[config.mk]
export PLATFORM = asap7
export DESIGN_NAME = aes_sub_bytes_seq
export DESIGN_NICKNAME = d
export VERILOG_FILES = /design/src/rtl/aes_pkg.sv /design/src/rtl/S_Sbox.sv /design/src/rtl/aes_sub_bytes_seq.sv
export SDC_FILE = /design/constraint.sdc
export NUM_CORES = 1
export LEC_CHECK = 0
export BUFFER_PORTS_ARGS = -buffer_cell BUFx3_ASAP7_75t_R
export CAP_MARGIN = 0
export CORE_ASPECT_RATIO = 0.7
export CORE_MARGIN = 1.2
export CORE_UTILIZATION = 61
export CORNER = BC
export CTS_BUF_LIST = BUFx16f_ASAP7_75t_R
export CTS_CLUSTER_DIAMETER = 15
export CTS_CLUSTER_SIZE = 10
export DETAILED_ROUTE_END_ITERATION = 12
export PLACE_DENSITY_LB_ADDON = 0.3
export SLEW_MARGIN = 20
export SYNTH_ARGS = -nofsm -noshare
export SYNTH_HDL_FRONTEND = slang
export SYNTH_SLANG_ARGS = --single-unit
[constraint.sdc]
# times in ps, capacitances in fF
create_clock -name clk -period 945 [get_ports clk]
set_input_delay 47.25 -clock clk [delete_from_list [all_inputs] [get_ports clk]]
set_output_delay 47.25 -clock clk [all_outputs]
set_load 1 [all_outputs]
[src/rtl/aes_pkg.sv]
// Shared AES definitions: FSM states, sizes, and composite-field GF((2^4)^2) arithmetic.
// Isomorphic maps are derived at elaboration from a root of the AES polynomial, so they stay consistent with GF_LAMBDA.
package aes_pkg;

   typedef enum logic [1:0] {IDLE, SUB, DONE} state_t;

   localparam int         BYTE_W      = 8;
   localparam int         BLOCK_BYTES = 16;
   localparam logic [7:0] AFFINE_C    = 8'h63;
   // GF(2^4) is mod x^4+x+1; the extension is y^2+y+lambda, irreducible because Tr(0xC)=1
   localparam logic [3:0] GF_LAMBDA   = 4'hC;

   function automatic logic [3:0] gf4_mul(logic [3:0] a, logic [3:0] b);
      logic [3:0] p;
      logic [3:0] t;
      p = '0;
      t = a;
      for (int i = 0; i < 4; i++) begin
         if (b[i]) p ^= t;
         t = {t[2:0], 1'b0} ^ (t[3] ? 4'h3 : 4'h0);
      end
      return p;
   endfunction

   function automatic logic [3:0] gf4_sq(logic [3:0] a);
      return gf4_mul(a, a);
   endfunction

   // a^-1 = a^14 in GF(16); maps 0 to 0 for free
   function automatic logic [3:0] gf4_inv(logic [3:0] a);
      logic [3:0] a2, a4, a8;
      a2 = gf4_sq(a);
      a4 = gf4_sq(a2);
      a8 = gf4_sq(a4);
      return gf4_mul(gf4_mul(a8, a4), a2);
   endfunction

   function automatic logic [7:0] gf8c_mul(logic [7:0] a, logic [7:0] b);
      logic [3:0] hh;
      hh = gf4_mul(a[7:4], b[7:4]);
      return {hh ^ gf4_mul(a[7:4], b[3:0]) ^ gf4_mul(a[3:0], b[7:4]),
              gf4_mul(hh, GF_LAMBDA) ^ gf4_mul(a[3:0], b[3:0])};
   endfunction

   function automatic logic [7:0] find_beta();
      logic [7:0] beta, p, acc;
      logic       found;
      beta  = 8'h00;
      found = 1'b0;
      for (int c = 2; c < 256; c++) begin
         p   = 8'h01;
         acc = 8'h01;
         for (int k = 1; k <= 8; k++) begin
            p = gf8c_mul(p, 8'(c));
            if (k == 1 || k == 3 || k == 4 || k == 8) acc ^= p;
         end
         if (!found && acc == 8'h00) begin
            beta  = 8'(c);
            found = 1'b1;
         end
      end
      return beta;
   endfunction

   function automatic logic [7:0] lin_apply(logic [7:0][7:0] m, logic [7:0] a);
      logic [7:0] r;
      r = '0;
      for (int i = 0; i < 8; i++)
         if (a[i]) r ^= m[i];
      return r;
   endfunction

   // column i is the image of x^i, i.e. beta^i
   function automatic logic [7:0][7:0] iso_map();
      logic [7:0][7:0] m;
      logic [7:0]      beta;
      beta = find_beta();
      m[0] = 8'h01;
      for (int i = 1; i < 8; i++) m[i] = gf8c_mul(m[i-1], beta);
      return m;
   endfunction

   function automatic logic [7:0][7:0] inv_iso_map();
      logic [7:0][7:0] m, r;
      m = iso_map();
      r = '0;
      for (int j = 0; j < 8; j++)
         for (int a = 0; a < 256; a++)
            if (lin_apply(m, 8'(a)) == 8'(1 << j)) r[j] = 8'(a);
      return r;
   endfunction

   localparam logic [7:0][7:0] ISO_MAP     = iso_map();
   localparam logic [7:0][7:0] INV_ISO_MAP = inv_iso_map();

   function automatic logic [7:0] affine(logic [7:0] s);
      logic [7:0] b;
      for (int i = 0; i < 8; i++)
         b[i] = s[i] ^ s[(i+4)%8] ^ s[(i+5)%8] ^ s[(i+6)%8] ^ s[(i+7)%8] ^ AFFINE_C[i];
      return b;
   endfunction

endpackage

[src/rtl/S_Sbox.sv]
// Forward AES S-box, composite field: map in, GF((2^4)^2) inverse, map out, affine.
module S_Sbox
   import aes_pkg::*;
(
   input  logic [7:0] x,
   output logic [7:0] y
);

   logic [7:0] q, qi;
   logic [3:0] ah, al, d, di;

   assign q  = lin_apply(ISO_MAP, x);
   assign ah = q[7:4];
   assign al = q[3:0];
   // norm of (ah*y + al); inverse is (ah*y + ah+al) / norm
   assign d  = gf4_mul(gf4_sq(ah), GF_LAMBDA) ^ gf4_mul(ah, al) ^ gf4_sq(al);
   assign di = gf4_inv(d);
   assign qi = {gf4_mul(ah, di), gf4_mul(ah ^ al, di)};
   assign y  = affine(lin_apply(INV_ISO_MAP, qi));

endmodule

[src/rtl/aes_sub_bytes_seq.sv]
// Sequential SubBytes: one 128-bit block in, LANES bytes substituted per cycle, block out.
module aes_sub_bytes_seq
   import aes_pkg::*;
#(
   parameter int LANES = 4
) (
   input  logic         clk,
   input  logic         rst,
   input  logic         in_valid,
   output logic         in_ready,
   input  logic [127:0] in_data,
   output logic         out_valid,
   input  logic         out_ready,
   output logic [127:0] out_data,
   output logic         busy
);

   localparam int N    = BLOCK_BYTES / LANES;
   localparam int IDXW = (N > 1) ? $clog2(N) : 1;

   state_t                                 state, state_nx;
   logic [IDXW-1:0]                        idx;
   logic [BLOCK_BYTES-1:0][BYTE_W-1:0]     st;
   logic [LANES-1:0][BYTE_W-1:0]           sb_in, sb_out;
   logic                                   last;

   assign last = (32'(idx) == 32'(N - 1));

   for (genvar l = 0; l < LANES; l++) begin : g_lane
      assign sb_in[l] = st[4'(32'(idx) * LANES + l)];
      S_Sbox u_sbox (.x(sb_in[l]), .y(sb_out[l]));
   end

   always_comb begin
      state_nx = state;
      case (state)
         IDLE:    if (in_valid) state_nx = SUB;
         SUB:     if (last) state_nx = DONE;
         DONE:    if (out_ready) state_nx = IDLE;
         default: state_nx = IDLE;
      endcase
   end

   always_ff @(posedge clk) begin
      if (rst) begin
         state <= IDLE;
         idx   <= '0;
         st    <= '0;
      end else begin
         state <= state_nx;
         case (state)
            IDLE: if (in_valid) begin
               st  <= in_data;
               idx <= '0;
            end
            SUB: begin
               for (int l = 0; l < LANES; l++)
                  st[4'(32'(idx) * LANES + l)] <= sb_out[l];
               if (!last) idx <= idx + 1'b1;
            end
            default: ;
         endcase
      end
   end

   assign in_ready  = (state == IDLE) && !rst;
   assign out_valid = (state == DONE);
   assign busy      = (state != IDLE);
   assign out_data  = st;

endmodule

# After elaboration in Yosys (flattened, before gate mapping)
# Index checks and enable logic that the tools add are counted.
op_classes:
  add_sub_neg: 4
  mul: 0
  div_mod_pow: 0
  order_cmp: 8
  eq_ne: 7
  shifts: 0
  muxes: 361
  bitwise_logic: 428
  n_reduce_logical: 12
op_table:
  columns: ["cell", "count"]
  rows:
  - ["bitwise XOR 4 bit", 244]
  - ["two-way mux 4 bit", 160]
  - ["bitwise mux 128 bit", 4]
  - ["case mux 128 bit (2 select lines)", 1]
  - ["two-way mux 2 bit", 117]
  - ["two-way mux 8 bit", 28]
  - ["two-way mux 128 bit", 1]
  - ["two-way mux 7 bit", 16]
  - ["bitwise XOR 1 bit", 112]
  - ["binary-select mux 8 bit (select 4 bit)", 3]
  - ["demux 8 bit (select 4 bit)", 3]
  - ["two-way mux 6 bit", 16]
  - ["NOT 4 bit", 16]
  - ["NOT 6 bit", 4]
  - ["< comparator 4 x 5 -> 1 bit, second input constant", 4]
  - ["NOT 4 -> 5 bit", 4]
  - ["NOT 5 bit", 4]
  - ["binary-select mux 8 bit (select 2 bit)", 1]
  - ["demux 8 bit (select 2 bit)", 1]
  - [">= comparator 4 x 1 -> 1 bit, second input constant", 4]
  - ["NOT 1 bit", 16]
  - ["NOT 1 -> 2 bit", 8]
  - ["NOT 1 -> 4 bit, first input constant", 4]
  - ["NOT 2 bit", 8]
  - ["18 further kinds", 41]
word_totals:
  ff_bits: 132
  latchBits: 0
  mem_bits_rw: 0
  mem_bits_ro: 0
  input_bits: 132
  out_inout_bits: 131
  wordCells: 838
  memories: 0

# Depth between registers and ports, before layout
# Gate-level depths: netlist (run 1).
logic_depth:
  ltp_word: 104
  mapped_depth: 23
  mapped_depth_nobuf: 17

# By module
# From an unflattened synthesis (run 1), not the netlist that was laid out.
unflattened:
  cells_unflattened: 2086
  area_unflattened_um2: 260.399
by_module_without_submodules:
  columns: ["mod", "n_inst", "cells_per_inst", "area_each_um2"]
  rows:
  - ["S_Sbox", 4, 352, 41.743]
  - ["aes_sub_bytes_seq", 1, 678, 93.429]

# Least setup slack after synthesis (run 1)
# OpenSTA, ideal clock, no wires.
synth_path:
  path_kind: "register -> register"
  from: "register idx[0]"
  to: "register st, in the netlist out_data[104]"
  setup_time_ps: 9.2
  t_arrival_ps: 529.9
  required_time_ps: 935.8
  path_slack_ps: 405.9
  stages_incl_launch_ff: 22
  n_path_buf: 4
  synth_period_minus_slack_ps: 539.1
  cell_sequence: "DFFHQNx1 BUFx3 AND2x2 AO211x2 AO211x2 AO211x2 AND2x4 BUFx6f AO211x2 AO31x2 BUFx3 AND4x1 AOI211x1 OR4x1 XOR2x2 XNOR2x2 XNOR2x2 XOR2x2 XNOR2x1 BUFx3 NOR3x1 AO221x1"
synth_via:
  elab_chain_cells: 91
  elab_cells_between_ends: 675
  cone_classes: "3 x add/sub; 6 x order compare; 351 x mux; 312 x bitwise; 3 x reduce/logical"
synth_rtl:
  columns: ["element", "line_no", "rtl"]
  rows:
  - ["from (decl)", "aes_sub_bytes_seq.sv:22", "logic [IDXW-1:0] idx;"]
  - ["from (signal assigned)", "aes_sub_bytes_seq.sv:59", "if (!last) idx <= idx + 1'b1;"]
  - ["adder 4 x 1 -> 4 bit / binary-select mux 8 bit (select 2 bit) (equally long branches)", "aes_sub_bytes_seq.sv:30, aes_sub_bytes_seq.sv:58", null]
  - ["binary-select mux 8 bit (select 4 bit) / two-way mux 8 bit (equally long branches)", "aes_sub_bytes_seq.sv:30", "assign sb_in[l] = st[4'(32'(idx) * LANES + l)];"]
  - ["two-way mux 8 bit (not written as such) / two-way mux 6 bit (equally long branches)", "aes_sub_bytes_seq.sv:30, aes_pkg.sv:69", null]
  - ["two-way mux 6 bit / two-way mux 7 bit (equally long branches)", "aes_pkg.sv:69", "if (a[i]) r ^= m[i];"]
  - ["two-way mux 7 bit", "aes_pkg.sv:69", null]
  - ["two-way mux 7 bit / NOT 3 bit (equally long branches)", null, null]
  - ["NOT 3 bit (no line) / two-way mux 6 bit (equally long branches)", null, null]
  - ["two-way mux 6 bit / two-way mux 8 bit (equally long branches)", "aes_pkg.sv:69", null]
  - ["(+72 left out)", null, null]
  - ["NOT 5 bit (no line) / two-way mux 6 bit (equally long branches)", null, null]
  - ["two-way mux 6 bit / bitwise XOR 1 bit (equally long branches)", "aes_pkg.sv:69, aes_pkg.sv:99", null]
  - ["bitwise XOR 1 bit (3 in a row)", "aes_pkg.sv:99", "b[i] = s[i] ^ s[(i+4)%8] ^ s[(i+5)%8] ^ s[(i+6)%8] ^ s[(i+7)%8] ^ AFFINE_C[i];"]
  - ["bitwise XOR 1 bit / NOT 1 bit (equally long branches)", null, null]
  - ["NOT 1 bit (no line) / bitwise mux 128 bit (equally long branches)", null, null]
  - ["bitwise mux 128 bit (2 in a row)", "aes_sub_bytes_seq.sv:58", "st[4'(32'(idx) * LANES + l)] <= sb_out[l];"]
  - ["bitwise mux 128 bit *", "aes_sub_bytes_seq.sv:58", null]
  - ["case mux 128 bit (2 select lines) *", "aes_sub_bytes_seq.sv:51", "case (state)"]
  - ["to (signal assigned)", "aes_sub_bytes_seq.sv:53", "st <= in_data;"]
  - ["to (signal, indexed assignment)", "aes_sub_bytes_seq.sv:58", null]
  - ["to (decl)", "aes_sub_bytes_seq.sv:23", "logic [BLOCK_BYTES-1:0][BYTE_W-1:0] st;"]
# Every way passes the cells marked *; elsewhere a longest branch is shown, timed or not. The select of a mux whose other input is x is not followed.
# A chain may end at the register's enable or synchronous reset.

# Final worst setup path (run 1)
layout_path:
  from: "register idx[1]"
  to: "register st, in the netlist out_data[21]"
layout_via:
  elab_chain_cells: 88
  elab_cells_between_ends: 667
  cone_classes: "3 x add/sub; 6 x order compare; 347 x mux; 308 x bitwise; 3 x reduce/logical"
layout_rtl:
  columns: ["element", "line_no"]
  rows:
  - ["adder 4 x 1 -> 4 bit / binary-select mux 8 bit (select 2 bit) (equally long branches)", "aes_sub_bytes_seq.sv:30, aes_sub_bytes_seq.sv:58"]
  - ["binary-select mux 8 bit (select 4 bit) / two-way mux 8 bit (equally long branches)", "aes_sub_bytes_seq.sv:30"]
  - ["two-way mux 8 bit (not written as such) / two-way mux 6 bit (equally long branches)", "aes_sub_bytes_seq.sv:30, aes_pkg.sv:69"]
  - ["two-way mux 6 bit / two-way mux 7 bit (equally long branches)", "aes_pkg.sv:69"]
  - ["two-way mux 7 bit", "aes_pkg.sv:69"]
  - ["two-way mux 7 bit / NOT 3 bit (equally long branches)", null]
  - ["NOT 3 bit (no line) / two-way mux 6 bit (equally long branches)", null]
  - ["two-way mux 6 bit / two-way mux 8 bit (equally long branches)", "aes_pkg.sv:69"]
  - ["(+69 left out)", null]
  - ["NOT 5 bit (no line) / two-way mux 6 bit (equally long branches)", null]
  - ["two-way mux 6 bit / bitwise XOR 1 bit (equally long branches)", "aes_pkg.sv:69, aes_pkg.sv:99"]
  - ["bitwise XOR 1 bit (3 in a row)", "aes_pkg.sv:99"]
  - ["bitwise XOR 1 bit / NOT 1 bit (equally long branches)", null]
  - ["NOT 1 bit (no line) / bitwise mux 128 bit (equally long branches)", null]
  - ["bitwise mux 128 bit (2 in a row)", "aes_sub_bytes_seq.sv:58"]
  - ["bitwise mux 128 bit *", "aes_sub_bytes_seq.sv:58"]
  - ["case mux 128 bit (2 select lines) *", "aes_sub_bytes_seq.sv:51"]
# Marked as above.

==> results of run 1 <==
==> synth_stat cells, types with 36 or more instances <==
library cell  number  area share
AND2x2           243       0.069
OA21x2           162       0.054
AO21x1           157       0.045
XNOR2x2          153       0.080
NAND2x1          152       0.043
INVx1            146       0.021
NOR2x1           143       0.041
AO211x2          141        0.11
DFFHQNx1         132        0.12
OA211x2          129       0.049
BUFx2            106       0.025
AO221x1           92       0.044
OR3x1             91       0.026
AND3x1            88       0.025
AOI211x1          77       0.044
AND4x1            46       0.015
OAI22x1           43       0.020
XOR2x2            43       0.022
AO32x1            36       0.014
==> layout by cell type, fill, tap and decap left out, types with 91 or more instances in the layout <==
cell type  netlist  routed
AO21x1         157     157
INVx1          146     146
DFFHQNx1       132     130
NAND2x1        152     152
AO221x1         92      92
OR3x1           91      91
NOR2x1         143     143
XNOR2x2        153     153
OA211x2        129     129
AND2x2         243     243
OA21x2         162     162
BUFx3           34     268
AO211x2        141     141
==> cell families after synthesis <==
group / Yosys count / synth area share
compound gates: 976 / 0.440
xor+xnor: 211 / 0.110
fa+ha+maj: 3 / 0.00128
buf+inv: 309 / 0.0674
flops: 132 / 0.125
simple gates: 859 / 0.256
==> sequential cells by signal (all words and copies together), names as in the netlist <==
signal,cells
out_data,128
idx,2
state,2
==> layout make-up <==
cell class,count,area (um^2),share of cell area
Sequential cell,132,38.5,0.117
Clock buffer,20,6.42,0.0194
Inverter,148,6.56,0.0199
Clock inverter,10,1.02,0.00309
Tap cell,173,5.04,0.0153
Multi-Input combinational cell,2049,249,0.754
Timing Repair Buffer,269,23.6,0.0714
==> path summary, 6_finish.rpt <==
kind	from	to	slack (ps)	cells after the start
hold / removal	in_data[29]	out_data[29]	9	3
setup reg to reg	idx[1]	out_data[21]	204	17
setup / recovery	idx[1]	out_data[21]	204	17
hold reg to reg	out_data[32]	out_data[32]	50	2
==> worst max-delay path: stages (launching register included) <==
cell and delay [ps]:
DFFHQNx2 86, INVx4 60, AOI211x1 54, AO211x2 30, AO211x2 35, AO211x2 33
OA211x2 23, AOI211x1 95, OA211x2 57, OR3x1 21, AO32x1 24, AOI211x1 12
XNOR2x2 33, XNOR2x2 23, XNOR2x2 29, OR3x1 40, NAND2x2 26, AO221x1 23
==> metrics by stage <==
stage | area (um^2) | utilization | worst slack (ps) | instances | hold slack (ps)
2_1_floorplan | 308 | - | 406 | 2490 | 47.2
3_3_place_gp | 323 | 0.647 | 228 | 2771 | 48.4
3_5_place_dp | 323 | 0.647 | 218 | 2771 | 48.5
4_1_cts | 330 | 0.662 | 220 | 2801 | 4.99
5_1_grt | 330 | 0.662 | 193 | 2801 | 8.52
6_report | 330 | 0.662 | 204 | 2801 | 8.98
==> routing by layer <==
layer,global-route usage,up-vias,share of wire
M1,-,9520,-
M2,0.402,14500,0.35
M3,0.303,3016,0.44
M4,0.0902,275,0.19
M5,0.0238,6,0.022
M6,0,0,0.00022
M7,0,-,0
==> key figures, run 1 <==
STA
  • Tcrit/Tclk final: 0.784
  • Final Critical Period: between 700 and 800 ps
  • Final Setup Violations: 0
  • Final hold violations: 0
  • Fin Clk Skew: between 6 and 7 ps
  • Max Slew Vio Count: 0
  • Worst-Margin Slew: 262 ps
  • Fmax: between 1000 and 1500 MHz
  • RSZ-0062 raised after global routing: no
  • Slew Limit Headroom: 0.181
  • Setup TNS: 0 ps

Yosys
  • Unique cell type count in the Yosys netlist: around 50
  • Post-Syn Instances: approximately 2500
  • Syn Area/Cell: between 0.1 and 0.15 um^2
  • Synth warnings: 1
  • Synthesized area: roughly 310 um^2
  • Post-synth ARST share: 0
  • Net Count, Synth: 2622
  • Seq/Total Area, Yosys: 0.125
  • Synth Register Bits: 132
  • Main synth FF type: DFFHQNx1

Finish
  • Area grow syn2layout: 7.14%
  • Layout cell share with drive strength beyond 1: 0.475
  • Post-layout net count: about 2700
  • ANT cells: 0
  • Fillcell total: about 2600

Job
  • Max Cap Violations: 0

Global route
  • Global route overflow: 0
  • GRT Resource Usage Total: 0.167
  • Vias in the first global route: around 23000
  • First-pass GRT wire length: approximately 13 mm
  • Largest net degree at the start of global routing: 77

Floorplanning
  • Die Wd: slightly below 30 um
  • Initial core utilization: 0.618
  • # rows: just under 70
  • DIE AREA: between 600 and 700 um^2
  • Core Footprint: 499 um^2
  • Die Ht: 21.2 um
  • I/O pins: about 260

Clock network
  • Worst-Skew Late Latency: between 50 and 60 ps
  • Post-CTS Repair Setup Buffers: 0
  • Clock Path Buffers: 2
  • Post-CTS sizing: 0
  • CTS Hold Buffers Added: 0
  • Inserted Clock Buffers: 17
  • CTS tree: done
  • Clock Sinks: 132
  • CTS root buffer: BUFx16f
  • H-tree levels: 4
  • CTS clk-pin slew, worst paths: 11 ps

Critical path
  • Setup crit start kind: flip-flop
  • Setup crit end kind: flip-flop
  • WP data arrival: between 700 and 800 ps
  • Data required time of the critical path: a little under 1000 ps
  • Setup Crit Path Kind: flip-flop to flip-flop
  • Critical Path Fanout Max: between 60 and 70

Detailed routing
  • DRT antenna net count: 0
  • Total number of vias: between 20000 and 30000
  • Vias per cell: 9.74
  • Drt drc: 0
  • DR iter-0 viols: approximately 840
  • M4 WL post-DR: roughly 1.8 mm
  • DR pass1 iterations: 4
  • Final WL: between 9 and 10 mm
  • Post-DR wirelength/cell: around 3.2 um
  • Wl on M2: approximately 3.1 mm
  • DR WL M3: between 3 and 4 mm

Placement
  • HPWL after DPL: approximately 6.9 mm
  • Port bufs: about 260
  • Final GP Congestion: 0.663

Status
  • Status: finished, final reports clean

Hold path
  • Worst min-delay path class: primary input to flip-flop
Power of run 1 is left out: the tool's default activity adds up to more than one toggle a clock period on the data nets, which glitch-free logic cannot reach.
==> run 2: changes to the inputs <==
==> constraint.sdc (replaced) <==
# times in ps, capacitances in fF
create_clock -name clk -period 755 [get_ports clk]
set_input_delay 37.75 -clock clk [delete_from_list [all_inputs] [get_ports clk]]
set_output_delay 37.75 -clock clk [all_outputs]
set_load 1 [all_outputs]
==> run 2 against run 1 <==
Final area is 0.87% higher. Setup slack worse by 130 ps. Maximum frequency is 8.7% higher. Hold slack worse by 7.2 ps. Count of clock-buffer cells in the layout is 3 lower. Via count is 0.12% higher. Critical endpoint unchanged.
==> key figures, run 2 (synthesis results as in run 1) <==
Critical path
  • Data required time of the critical path: 795 ps (-187 ps)
  • Worst r2r src: idx[0]
  • Slowest Stage Delay on Critical Path: 62 ps (-33 ps)
  • Flop2flop setup slack: 73 ps (-131 ps)
  • Reg2reg end: out_data[21]
  • Setup crit end kind: flip-flop
  • Worst R2R Path Depth: 18 (+1)
  • Crit path buffers/inverters: 1 (unchanged)
  • Crit path depth: 18 (+1)
  • Critical Path Fanout Max: 76 (+19%)
  • CP max-delay cell: XNOR2x2
  • Setup crit start kind: flip-flop
  • Largest delay contributor family on the critical path: compound AO/OA/AOI/OAI gates
  • Most used cell, CP: XNOR2x2
  • Setup Crit Path Kind: flip-flop to flip-flop
  • Crit path cell chain: BUFx3 -> AND2x2 -> AOI211x1 -> AO211x2 -> AO211x2 -> AO211x2 -> XNOR2x2 -> XNOR2x2 -> OA211x2 -> OR3x1 -> AO32x1 -> AOI211x1 -> XNOR2x2 -> XNOR2x2 -> XNOR2x2 -> OR3x1 -> NAND2x2 -> AO221x1
  • WP data arrival: 722 ps (-56 ps)

Detailed routing
  • Total number of vias: 27300 (+0.12%)
  • Final WL: 9.20 mm (+1.0%)
  • DR pass1 iterations: 4 (unchanged)
  • Drt drc: 0 (unchanged)
  • Vias per cell: 9.70 (-0.41%)
  • Wl on M2: 3.18 mm (+1.0%)
  • Post-DR wirelength/cell: 3.27 um (+0.51%)
  • M4 WL post-DR: 1.84 mm (+3.4%)
  • DR WL M3: 3.93 mm (-1.4%)
  • DR iter-0 viols: 965 (+15%)
  • DRT antenna net count: 0 (unchanged)

Clock network
  • CTS tree: done
  • CTS clk-pin slew, worst paths: 11 ps (about the same)
  • Worst-Skew Late Latency: 54 ps (+4 ps)
  • Clock Sinks: 132 (unchanged)
  • Inserted Clock Buffers: 17 (unchanged)
  • Post-CTS sizing: 0 (unchanged)
  • CTS root buffer: BUFx16f
  • Clock Path Buffers: 2 (unchanged)
  • H-tree levels: 4 (unchanged)

Hold path
  • Hold endpoint: out_data[17]
  • Worst Hold Depth: 3 (unchanged)
  • Worst min-delay path class: primary input to flip-flop
  • Hold wc startpoint: in_data[17]

Global route
  • First-pass GRT wire length: 13.4 mm (+0.27%)
  • Largest net degree at the start of global routing: 94 (+22%)
  • Vias in the first global route: 23100 (-1.5%)
  • GRT Resource Usage Total: 0.169 (+0.00155)
  • Global route overflow: 0 (unchanged)

Finish
  • Most common cell after layout, fill and taps aside: BUFx3
  • Leading cell types in the layout, fill and taps excluded: BUFx3, AND2x2, OA21x2
  • Max reg flops: 128 (unchanged)
  • Post-layout net count: 2762 (+0.47%)
  • Final Cell Area: 333 um^2 (+0.87%)
  • Layout cell share with drive strength beyond 1: 0.479 (+0.00336)
  • Area grow syn2layout: 8.07%
  • Fillcell total: 2496 (-2.2%)
  • ANT cells: 0 (unchanged)

STA
  • Fin Clk Skew: 9.55 ps (+2.90 ps)
  • RSZ-0062 raised after global routing: no
  • Setup TNS: 0 ps (unchanged)
  • Final Critical Period: 682 ps (-59.2 ps)
  • Worst-Margin Slew: 190 ps (-71.9 ps)
  • Tcrit/Tclk final: 0.903 (+0.119)
  • Final hold violations: 0 (unchanged)
  • Max Slew Vio Count: 0 (unchanged)
  • Slew Limit Headroom: 0.406 (+0.225)
  • Fmax: 1470 MHz (+8.7%)
  • Final Setup Violations: 0 (unchanged)

Placement
  • Port bufs: 262 (unchanged)
  • HPWL after DPL: 6.90 mm (about the same)
  • Final GP Congestion: 0.664 (+0.14%)
  • Dpl cell area: 323 um^2 (about the same)

Floorplanning
  • Die Ht: 21.2 um (unchanged)
  • I/O pins: 263 (unchanged)
  • DIE AREA: 621 um^2 (unchanged)
  • Initial core utilization: 0.618 (unchanged)
  • # rows: 69 (unchanged)
  • Die Wd: 29.3 um (unchanged)
  • Core Footprint: 499 um^2 (unchanged)

Job
  • Max Cap Violations: 0 (unchanged)

Status
  • Status: finished, final reports clean
[run 2: cell count changes in the layout (fill, tap and decap cells not counted), sizes merged]
cell     previous run  this run
BUF               289       299
CKINVDC             1         6
[run 2: worst max-delay path by stage]
stage | startpoint | end
detailed placement | idx[0] | out_data[97]
finish | idx[0] | out_data[21]
global placement | idx[0] | out_data[65]
floorplan | idx[0] | out_data[104]
CTS | idx[0] | out_data[33]
global route | idx[0] | out_data[97]
[run 2: per-layer routing]
| metal | GRT usage | share of wire |
|---|---|---|
| M2 | 0.409 | 0.35 |
| M3 | 0.299 | 0.43 |
| M4 | 0.0916 | 0.20 |
| M5 | 0.0285 | 0.026 |
| M6 | 0.0000998 | 0.0011 |
| M7 | 0.000271 | 0.00011 |
[run 2: area by class of cell]
| class | instances | area, um^2 | share of cell area |
|---|---|---|---|
| inverters | 148 | 6.56 | 0.0197 |
| well taps | 173 | 5.04 | 0.0151 |
| clock inverters | 15 | 2.97 | 0.00893 |
| repair buffers | 282 | 25.5 | 0.0765 |
| multi-input cells | 2049 | 249 | 0.748 |
| flip-flops and latches | 132 | 38.5 | 0.116 |
| clock buffers | 17 | 5.45 | 0.0164 |
[run 2: tightest hold or removal path: stages]
cell     delay [ps]
BUFx3            10
AOI22x1           8
OAI22x1           6
[run 2: per-stage QoR]
step                      std cells   util  hold WS, ps  worst slack, ps
after floorplan                2490      -         39.4              216
after global routing           2816  0.668         1.66             64.8
after global placement         2771  0.647         48.4              106
after detailed placement       2771  0.647         48.6             96.1
final                          2816  0.668         1.73             72.9
after CTS                      2810  0.665         1.01             93.1
[run 2: timing repair]
item,4_1_cts,5_1_grt
setup buffers,0,0
hold buffers,7,1
endpoints found under the hold margin,7,1
setup endpoints to repair,0,0
Power of run 2 is left out for the same reason.
==> run 3: changes to the inputs <==
--- a/config.mk
+++ b/config.mk
@@ -16,6 +16,7 @@
 export CTS_CLUSTER_SIZE = 10
 export DETAILED_ROUTE_END_ITERATION = 12
 export PLACE_DENSITY_LB_ADDON = 0.3
+export REMOVE_ABC_BUFFERS = 1
 export SLEW_MARGIN = 20
 export SYNTH_ARGS = -nofsm -noshare
 export SYNTH_HDL_FRONTEND = slang
==> run 3 against run 2 <==
The run now ends with hold timing unresolved. Wire length fell by 2.5%. Die area did not move. Sequential cell count did not move. Via count fell by 0.45%. Final cell count rose by 0.11%. Clock skew rose by 5.7 ps. Critical path type unchanged. Critical endpoint unchanged.
==> key figures, run 3 (synthesis results as in run 1) <==
Status
  • Status: complete, but fails checks
  • Failing checks: hold timing

Detailed routing
  • M4 WL post-DR: 1.82 mm (-1.0%)
  • Drt drc: 0 (unchanged)
  • Vias per cell: 9.64 (-0.55%)
  • DR WL M3: 3.90 mm (-0.66%)
  • DR pass1 iterations: 5 (+1)
  • Total number of vias: 27200 (-0.45%)
  • Final WL: 8.97 mm (-2.5%)
  • DR iter-0 viols: 1024 (+6.1%)
  • DRT antenna net count: 0 (unchanged)
  • Post-DR wirelength/cell: 3.18 um (-2.6%)
  • Wl on M2: 3.08 mm (-3.0%)

Floorplanning
  • DIE AREA: 621 um^2 (unchanged)
  • Core Footprint: 499 um^2 (unchanged)
  • I/O pins: 263 (unchanged)
  • Die Ht: 21.2 um (unchanged)
  • Initial core utilization: 0.618 (unchanged)
  • # rows: 69 (unchanged)
  • Die Wd: 29.3 um (unchanged)

Finish
  • Leading cell types in the layout, fill and taps excluded: BUFx3, AND2x2, OA21x2
  • Max reg flops: 128 (unchanged)
  • Post-layout net count: 2765 (+0.11%)
  • ANT cells: 0 (unchanged)
  • Area grow syn2layout: 7.62%
  • Layout cell share with drive strength beyond 1: 0.479 (+0.000591)
  • Most common cell after layout, fill and taps aside: BUFx3

Critical path
  • Worst R2R Path Depth: 17 (-1)
  • CP max-delay cell: AOI211x1
  • Critical Path Fanout Max: 67 (-12%)
  • Crit path buffers/inverters: 1 (unchanged)
  • Flop2flop setup slack: 70 ps (-3 ps)
  • Setup crit start kind: flip-flop
  • WP data arrival: 723 ps (about the same)
  • Crit path depth: 17 (-1)
  • Crit path cell chain: BUFx6f -> AOI211x1 -> AO211x2 -> AO211x2 -> AO211x2 -> XNOR2x2 -> XNOR2x2 -> OA211x2 -> OR3x1 -> AO32x1 -> AOI211x1 -> XNOR2x2 -> XNOR2x2 -> XNOR2x2 -> OR3x1 -> NAND2x2 -> AO221x1
  • Largest delay contributor family on the critical path: compound AO/OA/AOI/OAI gates
  • Reg2reg end: out_data[21]
  • Worst r2r src: idx[1]
  • Slowest Stage Delay on Critical Path: 60 ps (about the same)
  • Setup crit end kind: flip-flop
  • Setup Crit Path Kind: flip-flop to flip-flop
  • Data required time of the critical path: 793 ps (-2 ps)
  • Most used cell, CP: XNOR2x2

STA
  • Fin Clk Skew: 15.2 ps (+5.67 ps)
  • Fmax: 1460 MHz (-0.46%)
  • Worst-Margin Slew: 200 ps (+10.2 ps)
  • Max Slew Vio Count: 0 (unchanged)
  • Final hold violations: 1 (+1)
  • Worst hold slack: -1.42 ps (-3.16 ps)
  • Setup TNS: 0 ps (unchanged)
  • Final Setup Violations: 0 (unchanged)
  • Slew Limit Headroom: 0.374 (-0.0318)
  • Tcrit/Tclk final: 0.908 (+0.00420)
  • Final Critical Period: 685 ps (+3.17 ps)
  • RSZ-0062 raised after global routing: no

Hold path
  • Worst Hold Depth: 3 (unchanged)
  • Hold endpoint: out_data[31]
  • Hold wc startpoint: in_data[31]
  • Worst min-delay path class: primary input to flip-flop

Clock network
  • CTS tree: done
  • CTS root buffer: BUFx16f
  • Clock Sinks: 132 (unchanged)
  • CTS clk-pin slew, worst paths: 10 ps (about the same)
  • H-tree levels: 4 (unchanged)
  • Inserted Clock Buffers: 17 (unchanged)
  • Post-CTS Repair Setup Buffers: 0 (unchanged)
  • Post-CTS sizing: 0 (unchanged)
  • Worst-Skew Late Latency: 59 ps (+4 ps)
  • Clock Path Buffers: 2 (unchanged)

Global route
  • Global route overflow: 0 (unchanged)
  • First-pass GRT wire length: 13.3 mm (-0.41%)
  • Vias in the first global route: 23400 (+1.4%)
  • GRT Resource Usage Total: 0.166 (-0.00242)
  • Largest net degree at the start of global routing: 125 (+33%)

Job
  • Max Cap Violations: 0 (unchanged)

Placement
  • Port bufs: 262 (unchanged)
  • Final GP Congestion: 0.651 (-2.0%)
  • HPWL after DPL: 6.68 mm (-3.3%)
run 3: changes by cell type in the layout (fill, tap and decap cells not counted), sizes merged:
cell     previous run  this run
INV               157       160
CKINVDC             6         0
BUF               299       305
run 3: tightest hold or removal path: cells and delay by family:
kind / cells / cell delay (ps)
buffers and inverters: 1 / 10
AOI/OAI and AO/OA: 2 / 13
run 3: through the flow:
step	cells	worst slack, ps	util	instance area (um^2)
6_report	2819	69.7	0.665	332
5_1_grt	2819	61.4	0.665	332
4_1_cts	2818	106	0.665	332
3_5_place_dp	2779	122	0.649	324
3_3_place_gp	2779	124	0.649	324
2_1_floorplan	2329	-114	-	294
run 3: final cells by class:
cell class              count  area (um^2)
repair buffers            285         25.0
flip-flops and latches    132         38.5
well taps                 173         5.04
fillers                  2475          167
inverters                 148         6.56
clock inverters            12         1.06
clock buffers              20         6.42
multi-input cells        2049          249
run 3: repair_timing:
action | in CTS | in global routing
hold endpoints to repair | 7 | 1
setup endpoints to repair | 0 | 0
hold buffers | 7 | 1
run 3: worst max path at each step:
stage / startpoint / endpoint / slack, ps
2_1_floorplan: idx[0] / out_data[21] / -114
3_3_place_gp: idx[1] / out_data[21] / 124
3_5_place_dp: idx[0] / out_data[24] / 122
4_1_cts: idx[1] / out_data[21] / 106
5_1_grt: idx[1] / out_data[21] / 61
6_report: idx[1] / out_data[21] / 70
run 3: metal layers:
metal  vias to the layer above  track usage  part of all wire
M4                         236       0.0792              0.20
M3                        3108        0.300              0.43
M1                        9549            -                 -
M7                           -            0                 0
M2                       14300        0.415              0.34
M6                           0            0           0.00089
M5                          16       0.0191             0.018
Power of run 3 is left out for the same reason.
